`src/rtl/aibcr3_sync_debounce.sv`:
```
// Glitch filter behind the AIB 3-flop synchronizer: qualifies D for FILT_CYC cycles before moving Q.
// Optional build macro AIBCR3_DEBOUNCE_GLITCH_CNT_EN enables the saturating aborted-qualification counter.
module aibcr3_sync_debounce #(
   parameter int   FILT_CYC = 4,
   parameter int   CNT_W    = 4,
   parameter logic RST_VAL  = 1'b0
) (
   input  logic       CP,
   input  logic       CDN,
   input  logic       D,
   input  logic       en,
   output logic       Q,
   output logic       rise_p,
   output logic       fall_p,
   output logic       busy,
   output logic [7:0] glitch_cnt
);

   generate
      if (FILT_CYC < 2 || FILT_CYC > (2**CNT_W) - 1) begin : g_bad_cfg
         $error("aibcr3_sync_debounce: FILT_CYC out of range for CNT_W");
      end
   endgenerate

   typedef enum logic {STABLE, QUAL} state_t;

   localparam logic [CNT_W-1:0] LAST = CNT_W'(FILT_CYC - 1);

   state_t           state;
   logic [CNT_W-1:0] cnt;

   // cnt counts cycles D has differed from Q; Q flips on the cycle cnt reaches LAST.
   always_ff @(posedge CP) begin
      if (!CDN) begin
         state  <= STABLE;
         cnt    <= '0;
         Q      <= RST_VAL;
         rise_p <= 1'b0;
         fall_p <= 1'b0;
         busy   <= 1'b0;
      end else begin
         rise_p <= 1'b0;
         fall_p <= 1'b0;
         case (state)
            STABLE: begin
               if (en && (D != Q)) begin
                  state <= QUAL;
                  cnt   <= CNT_W'(1);
                  busy  <= 1'b1;
               end else begin
                  cnt  <= '0;
                  busy <= 1'b0;
               end
            end
            QUAL: begin
               if (!en || (D == Q)) begin
                  state <= STABLE;
                  cnt   <= '0;
                  busy  <= 1'b0;
               end else if (cnt == LAST) begin
                  Q      <= D;
                  rise_p <= D;
                  fall_p <= ~D;
                  state  <= STABLE;
                  cnt    <= '0;
                  busy   <= 1'b0;
               end else begin
                  cnt <= cnt + 1'b1;
               end
            end
            default: begin
               state <= STABLE;
               cnt   <= '0;
               busy  <= 1'b0;
            end
         endcase
      end
   end

`ifdef AIBCR3_DEBOUNCE_GLITCH_CNT_EN
   logic       glitch_evt;
   logic [7:0] gcnt;

   // Only a D==Q abort counts as a glitch; an en-driven abort is not the input's fault.
   assign glitch_evt = (state == QUAL) && en && (D == Q);

   always_ff @(posedge CP) begin
      if (!CDN) begin
         gcnt <= 8'h00;
      end else if (glitch_evt && (gcnt != 8'hFF)) begin
         gcnt <= gcnt + 8'h01;
      end
   end

   assign glitch_cnt = gcnt;
`else
   assign glitch_cnt = 8'h00;
`endif

endmodule
```
`config.mk`:
```
export PLATFORM = asap7
export DESIGN_NAME = aibcr3_sync_debounce
export DESIGN_NICKNAME = d
export VERILOG_FILES = /design/src/rtl/aibcr3_sync_debounce.sv
export SDC_FILE = /design/constraint.sdc
export NUM_CORES = 1
export LEC_CHECK = 0
export BUFFER_PORTS_ARGS = -buffer_cell BUFx2_ASAP7_75t_R
export CORE_AREA = 2.5 2.5 6.6 6.8
export CORNER = BC
export DETAILED_ROUTE_END_ITERATION = 16
export DIE_AREA = 0 0 9.1 9.3
export PLACE_DENSITY = 0.59
export SKIP_CTS_REPAIR_TIMING = 1
export SYNTH_ARGS = -nofsm -noshare
export SYNTH_HDL_FRONTEND = slang
export SYNTH_SLANG_ARGS = --single-unit
```
`constraint.sdc`:
```
# times in ps, capacitances in fF
create_clock -name CP -period 400 [get_ports CP]
set_input_delay 40 -clock CP [delete_from_list [all_inputs] [get_ports CP]]
set_output_delay 40 -clock CP [all_outputs]
set_load 0.5 [all_outputs]
```
==> results of run 1 <==
==> stage by stage <==
stage               setup slack [ps]  utilization [%]
floorplan                      268.0                -
global placement               261.4            44.62
detailed placement             261.1            44.62
CTS                            259.9            47.38
global route                   257.1            47.38
finish                         261.2            47.38
==> sequential cells by signal, summed over array words and instances (netlist names) <==
name	count
cnt	4
fall_p	1
rise_p	1
Q	1
state	1
busy	1
==> final timing paths <==
check                           startpoint     end  slack (ps)  cells past startpoint
worst max-delay path                     Q       Q         261                      2
worst min-delay path                     D  rise_p          26                      2
worst min register to register       state  cnt[0]          51                      1
worst max register to register      cnt[2]    busy         270                      3
==> logic make-up after synthesis <==
| logic type | count (synthesis) |
|---|---|
| AO/OA/AOI/OAI | 6 |
| buffers and inverters | 17 |
| other | 1 |
| flip-flops | 9 |
| XOR/XNOR | 2 |
| AND/OR/NAND/NOR | 14 |
==> power breakdown <==
part	internal (W)	leakage (nW)	total, W	switching [W]
Combinational	0.00000175	2.27	0.00000371	0.00000196
Sequential	0.0000344	1.48	0.0000349	0.000000537
Clock	0.0000268	0.359	0.0000397	0.0000129
Total	0.0000629	4.11	0.0000783	0.0000154
==> layer usage <==
metal  track usage, %  up-vias  routed length (um)
M1                  -      167                   -
M7                  0        -                   0
M6                  0        0                   0
M3              2.538       24                  45
M4              1.141       10                  15
M5              1.147        0                   9
M2              3.233      196                  39
==> layout by cell type, fill, tap and decap left out <==
cell type,netlist,layout
OR4x1,1,1
AND2x2,1,1
OA21x2,1,1
OA221x2,1,1
INVx3,1,1
OR5x1,1,1
XNOR2x1,1,1
INVx1,8,8
OA211x2,3,3
AND5x1,1,1
NOR2x2,1,1
DFFHQNx1,9,9
BUFx12,0,1
BUFx2,8,10
AOI21x1,1,1
AND4x2,1,1
TIELOx1,1,8
NAND2x1,1,1
XOR2x2,1,1
NOR2x1,1,1
AND3x1,5,5
AND3x2,1,1
==> layout make-up <==
class	instances	area (um2)
tie	8	0.3499
multi-input combinational	22	2.537
timing repair buffer	7	0.5103
sequential	9	2.624
fill	90	8.631
tap	30	0.8748
clock buffer	4	0.4520
inverter	9	0.4228
==> results.yml, run 1 <==
status:
  status: "finished, final reports clean"
timing:
  rsz0062_at_grt: "false"
  finalCriticalPeriod_ps: 138.8
  skew_ps: 2.060
  max_freq_mhz: 7202
  tns_ps: 0
  hold_slack_ps: 25.64
  fin_crit_sh_pct: 34.71
  timing.slew.headroom_pct: 85.69
  hold_viol: 0
  final_max_slew_viol_count: 0
  setup_viol: 0
  tightest_slew_ps: 45.81
grt:
  gr-total-overflow: 0
  grtUsageTotal_pct: 1.613
  grt_max_degree: 9
  grt_pass1_vias: 363
  grt_first_pass_wirelength_um: 167
routing:
  dr.pass1.iters: 2
  vias: 397
  wl_um: 110
  vias_per_cell: 4.461
  antenna_left: 0
  dr.first_iter.drc_count: 19
  wire_per_inst_um: 1.236
  route.detailed.drc: 0
clock_tree:
  clock_latency_ps: 29
  numClockSinks: 9
  cts_tree: "done"
  clockBufferDepth: 2
  cts-htree-levels: 1
  cts-root-buf: "BUFx2"
  cts_buffers: 3
  clk_pin_slew_worst_paths_ps: 13
setup_path:
  path_cells: "INVx1, BUFx2"
  endpoint_kind: "output port"
  cpPeakStageDelay_ps: 43
  worst-endpoint-arrival_ps: 99
  crit_required_ps: 360
  path_buf_inv: 2
  critPathTopFamily: "flip-flops"
  cp-start-kind: "flip-flop"
  slowest_stage: "DFFHQNx1"
  critPathMaxFanout: 2
  critPathKind: "flip-flop to output port"
layout:
  finalInstanceArea_um2: 7.771
  drive_gt1_share_pct: 37.29
  final_cells: 89
  syn2layout_area_growth_pct: 25.12
  antenna_cells: 0
  finalNetCount: 64
hold_path:
  hold_class: "input port to flip-flop"
synth:
  yosys_register_bits: 9
  synth_compound_area_share_pct: 12.91
  ys_warn_count: 1
  synth_top_area_share_pct: 42.25
  synth_area_per_cell_um2: 0.1268
  synth_ff_type: "DFFHQNx1"
  syn_area_um2: 6.211
  syn-instance-count: 49
  synth.top_cells.by_area: "DFFHQNx1 42%, BUFx2 9.4%, AND3x1 7.0%"
  ys_types: 21
  yosysSeqAreaShare_pct: 42.25
  ys_async_sr_fraction_pct: 0
  synthSimpleGateAreaFrac_pct: 22.54
  synth_comb_area_leader: "simple AND/OR/NAND/NOR gates"
  yosys-top-cells-count: "9 x DFFHQNx1, 8 x BUFx2, 8 x INVx1, 5 x AND3x1, 3 x OA211x2"
  synth_largest_area_cell: "DFFHQNx1"
  synthAdderAreaFrac_pct: 0
  synth_xor_area_share_pct: 5.399
  yosysMostFrequentCell: "DFFHQNx1"
floorplan:
  die-area_um2: 84.63
  start_util_pct: 37.87
  core-area_um2: 16.40
  fp.dieH_um: 9.300
  ios: 16
  die_w_um: 9.100
  rows: 15
placement:
  dp_hpwl_um: 94.50
  place_inst: 85
  portBuffers: 7
  globalplace.congestion: 0.4339
  dpl_cell_area_um2: 7.319
power_and_ir_drop:
  total_leakage_power_nw: 4.112
  finalPower_w: 0.00007829
  ir_drop_mv: 2.725
  p_per_area_nw_per_um2: 10070
run:
  max-cap-violations: 0
No activity file was read; power rests on OpenSTA's default activity.
==> run 2: changes to the inputs <==
==> constraint.sdc (replaced) <==
# times in ps, capacitances in fF
create_clock -name CP -period 140 [get_ports CP]
set_input_delay 14 -clock CP [delete_from_list [all_inputs] [get_ports CP]]
set_output_delay 14 -clock CP [all_outputs]
set_load 0.5 [all_outputs]
==> run 2 against run 1 <==
Die area unchanged. Combinational power rose to 3.2 times the previous value. Non-clock buffer count increased by 4. Final cell count grew 4.5%. First-iteration DRC count down 74%. Clock skew fell by 0.65 ps. Via count up 3.0%. Worst hold slack worse by 13 ps. Wire length rose by 0.91%. Sequential cell count did not move. Sequential power increased to 2.9 times the previous value. Clock power up 76%.
==> results.yml, run 2 (synthesis results as in run 1) <==
setup_path:
  critPathMaxFanout: 7
  path_cells: "NOR2x2, AND5x1, OA221x2"
  path_buf_inv: 0
  cp-start-kind: "flip-flop"
  critPathKind: "flip-flop to flip-flop"
  rrSetupSlack_ps: 14
  slowest_stage: "DFFHQNx1"
  critPathTopFamily: "simple AND/OR/NAND/NOR gates"
  worst-endpoint-arrival_ps: 147
  cpPeakStageDelay_ps: 49
  endpoint_kind: "flip-flop"
  crit_required_ps: 161
placement:
  globalplace.congestion: 0.4771
  dp_hpwl_um: 95.70
  portBuffers: 7
layout:
  multi_input_area_um2: 2.537
  regMostFlops: "cnt"
  final_cell_mix: "13 x BUFx2, 9 x DFFHQNx1, 8 x INVx1, 8 x TIELOx1, 5 x AND3x1"
  finalNetCount: 68
  mostFrequentLayoutCell: "BUFx2"
  drive_gt1_share_pct: 41.27
  syn2layout_area_growth_pct: 27.70
  largest_reg_flops: 4
  seq_area_um2: 2.624
  antenna_cells: 0
  fillers: 88
timing:
  fin_crit_sh_pct: 90.22
  rsz0062_at_grt: "false"
  timing.slew.headroom_pct: 88.09
  tns_ps: 0
  hold_viol: 0
  tightest_slew_ps: 38.12
  final_max_slew_viol_count: 0
  skew_ps: 1.407
  max_freq_mhz: 7917
  finalCriticalPeriod_ps: 126.3
  setup_viol: 0
grt:
  grt_first_pass_wirelength_um: 169
  grt_max_degree: 9
  grtUsageTotal_pct: 1.647
  gr-total-overflow: 0
  grt_pass1_vias: 369
floorplan:
  die-area_um2: 84.63
  fp.dieH_um: 9.300
  die_w_um: 9.100
  rows: 15
  start_util_pct: 37.87
  ios: 16
  core-area_um2: 16.40
run:
  max-cap-violations: 0
routing:
  m4WireLength_um: 16
  m2_length_um: 38
  vias_per_cell: 4.398
  dr.first_iter.drc_count: 5
  routed-wl-m3_um: 49
  dr.pass1.iters: 2
  antenna_left: 0
  wire_per_inst_um: 1.194
  route.detailed.drc: 0
  highest_layer: "M5"
  vias: 409
  wl_um: 111
power_and_ir_drop:
  finalPower_w: 0.0001816
  ir_drop_mv: 5.543
  total_leakage_power_nw: 4.328
  p_per_area_nw_per_um2: 22890
clock_tree:
  cts_buffers: 3
  cts-htree-levels: 1
  cts_tree: "done"
  clk_pin_slew_worst_paths_ps: 13
  cts-root-buf: "BUFx2"
  clock_latency_ps: 28
  clockBufferDepth: 2
  numClockSinks: 9
status:
  status: "finished, final reports clean"
hold_path:
  hold_class: "input port to flip-flop"
run 2: changes by cell type in the layout (fill, tap and decap cells not counted):
cell    before  now
BUFx2       10   13
BUFx3        0    2
BUFx12       1    0
run 2: cell type report:
type,count,share of cell area [%]
inverter,9,5.331
sequential,9,33.09
multi-input combinational,22,31.99
tie,8,4.412
clock buffer,4,3.676
timing repair buffer,11,10.48
tap,30,11.03
run 2: worst reg2reg max path, stage by stage (launching register included):
cell and delay [ps]:
DFFHQNx1 49, NOR2x2 21, AND5x1 33, OA221x2 16
run 2: metal layers:
| metal | GRT usage (%) | vias up |
|---|---|---|
| M7 | 0 | - |
| M6 | 0 | 0 |
| M5 | 1.004 | 0 |
| M4 | 1.340 | 12 |
| M3 | 2.824 | 24 |
| M2 | 3.026 | 199 |
| M1 | - | 174 |
run 2: final timing paths:
check / endpoint / cells past startpoint / from
setup / recovery: Q / 3 / cnt[0]
hold / removal: rise_p / 3 / D
setup reg to reg: Q / 3 / cnt[0]
hold reg to reg: cnt[0] / 1 / state
run 2: metrics by stage:
stage          worst slack [ps]  cell area (um2)  utilization (%)  std cells  hold WS, ps
6_report                  13.69            7.932            48.36         93        12.53
3_3_place_gp              10.02            7.494            45.69         87        31.31
2_1_floorplan             8.017            6.517                -         56        13.46
5_1_grt                   11.01            7.932            48.36         93        11.68
4_1_cts                   13.72            7.786            47.47         91       0.1175
3_5_place_dp              8.911            7.494            45.69         87        31.45
run 2: where the power goes:
part	total (W)	internal (W)	switching, W
Combinational	0.0000118	0.00000591	0.00000587
Sequential	0.0000998	0.0000984	0.00000148
Clock	0.0000700	0.0000378	0.0000322
==> run 3: changes to the inputs <==
--- a/config.mk
+++ b/config.mk
@@ -6,10 +6,10 @@
 export NUM_CORES = 1
 export LEC_CHECK = 0
 export BUFFER_PORTS_ARGS = -buffer_cell BUFx2_ASAP7_75t_R
-export CORE_AREA = 2.5 2.5 6.6 6.8
+export CORE_AREA = 1.2 1.2 5.3 5.5
 export CORNER = BC
 export DETAILED_ROUTE_END_ITERATION = 16
-export DIE_AREA = 0 0 9.1 9.3
+export DIE_AREA = 0 0 6.5 6.7
 export PLACE_DENSITY = 0.59
 export SKIP_CTS_REPAIR_TIMING = 1
 export SYNTH_ARGS = -nofsm -noshare
==> run 3 against run 2 <==
Via count fell by 0.98%. Highest routed layer unchanged. Sequential cell count did not move. Combinational power fell by 7%. Non-clock buffer count fell by 1. Largest power group unchanged. Setup slack got worse by 0.89 ps. Global-route usage rose by 1.2 points. Clock power rose by 2.9%. Fmax fell by 0.70%.
==> results.yml, run 3 (synthesis results as in run 1) <==
layout:
  regMostFlops: "cnt"
  mostFrequentLayoutCell: "BUFx2"
  antenna_cells: 0
  syn2layout_area_growth_pct: 26.53
  fillers: 97
  finalNetCount: 67
  drive_gt1_share_pct: 40.32
  final_cells: 92
  largest_reg_flops: 4
  final_cell_mix: "12 x BUFx2, 9 x DFFHQNx1, 8 x INVx1, 8 x TIELOx1, 5 x AND3x1"
routing:
  vias_per_cell: 4.402
  wl_um: 93
  wire_per_inst_um: 1.011
  dr.pass1.iters: 2
  antenna_left: 0
  route.detailed.drc: 0
  dr.first_iter.drc_count: 1
  m4WireLength_um: 9
  m2_length_um: 35
  vias: 405
  highest_layer: "M5"
  routed-wl-m3_um: 37
timing:
  max_freq_mhz: 7861
  tns_ps: 0
  skew_ps: 1.278
  final_max_slew_viol_count: 0
  fin_crit_sh_pct: 90.86
  tightest_slew_ps: 38.74
  hold_slack_ps: 0.4929
  timing.slew.headroom_pct: 87.89
  hold_viol: 0
  rsz0062_at_grt: "false"
  finalCriticalPeriod_ps: 127.2
  setup_viol: 0
clock_tree:
  cts_tree: "done"
  clk_pin_slew_worst_paths_ps: 13
  clockBufferDepth: 2
  clock_latency_ps: 29
  cts-root-buf: "BUFx2"
  numClockSinks: 9
  cts-htree-levels: 1
  cts_buffers: 3
grt:
  grt_pass1_vias: 402
  grt_first_pass_wirelength_um: 151
  grtUsageTotal_pct: 2.836
  gr-total-overflow: 0
  grt_max_degree: 9
power_and_ir_drop:
  p_per_area_nw_per_um2: 23250
  ir_drop_mv: 5.622
  total_leakage_power_nw: 4.284
floorplan:
  fp.dieH_um: 6.700
  die-area_um2: 43.55
  start_util_pct: 37.87
  core-area_um2: 16.40
  ios: 16
  rows: 15
  die_w_um: 6.500
setup_path:
  worst-endpoint-arrival_ps: 149
  critPathKind: "flip-flop to flip-flop"
  critPathMaxFanout: 7
  crit_required_ps: 162
  cp-start-kind: "flip-flop"
  endpoint_kind: "flip-flop"
placement:
  place_inst: 87
  portBuffers: 7
  dp_hpwl_um: 73.50
  globalplace.congestion: 0.4510
run:
  max-cap-violations: 0
status:
  status: "finished, final reports clean"
hold_path:
  hold_class: "input port to flip-flop"
-- run 3: report_power, final --
part	switching, W	total [W]	internal (W)	leakage (nW)
combinational	0.00000553	0.0000110	0.00000545	2.63
clock	0.0000342	0.0000720	0.0000378	0.174
sequential	0.00000148	0.0000998	0.0000983	1.48
total	0.0000412	0.000183	0.000142	4.28
-- run 3: cell type report --
| type | count | area [um2] | area share [%] |
|---|---|---|---|
| clock buffer | 4 | 0.2916 | 3.711 |
| inverter | 9 | 0.4228 | 5.380 |
| multi-input combinational | 22 | 2.537 | 32.28 |
| sequential | 9 | 2.624 | 33.40 |
| tap | 30 | 0.8748 | 11.13 |
| tie | 8 | 0.3499 | 4.453 |
| timing repair buffer | 10 | 0.7582 | 9.647 |
-- run 3: worst paths after layout --
check | startpoint | endpoint | slack [ps] | cells after the start
hold / removal | CDN | Q | 0.5 | 2
hold reg to reg | state | cnt[0] | 50 | 1
setup / recovery | cnt[0] | Q | 13 | 3
setup reg to reg | cnt[0] | Q | 13 | 3
-- run 3: metal layers --
metal,up-vias,track usage (%)
M7,-,0
M6,0,0
M5,0,2.263
M4,14,1.843
M3,26,4.573
M2,193,5.556
M1,172,-
-- run 3: stage by stage --
step / util, % / worst slack, ps / area (um2) / total power [W]
3_5_place_dp: 45.69 / 8.879 / 7.494 / 0.0001131
2_1_floorplan: - / 8.017 / 6.517 / 0.0001137
5_1_grt: 47.91 / 8.935 / 7.859 / 0.0001880
4_1_cts: 47.47 / 13.32 / 7.786 / 0.0001826
3_3_place_gp: 45.69 / 10.03 / 7.494 / 0.0001131
6_report: 47.91 / 12.80 / 7.859 / 0.0001827
-- run 3: critical path: stages (launching register included) --
cell	delay (ps)
DFFHQNx1	50
NOR2x2	21
AND5x1	33
OA221x2	16
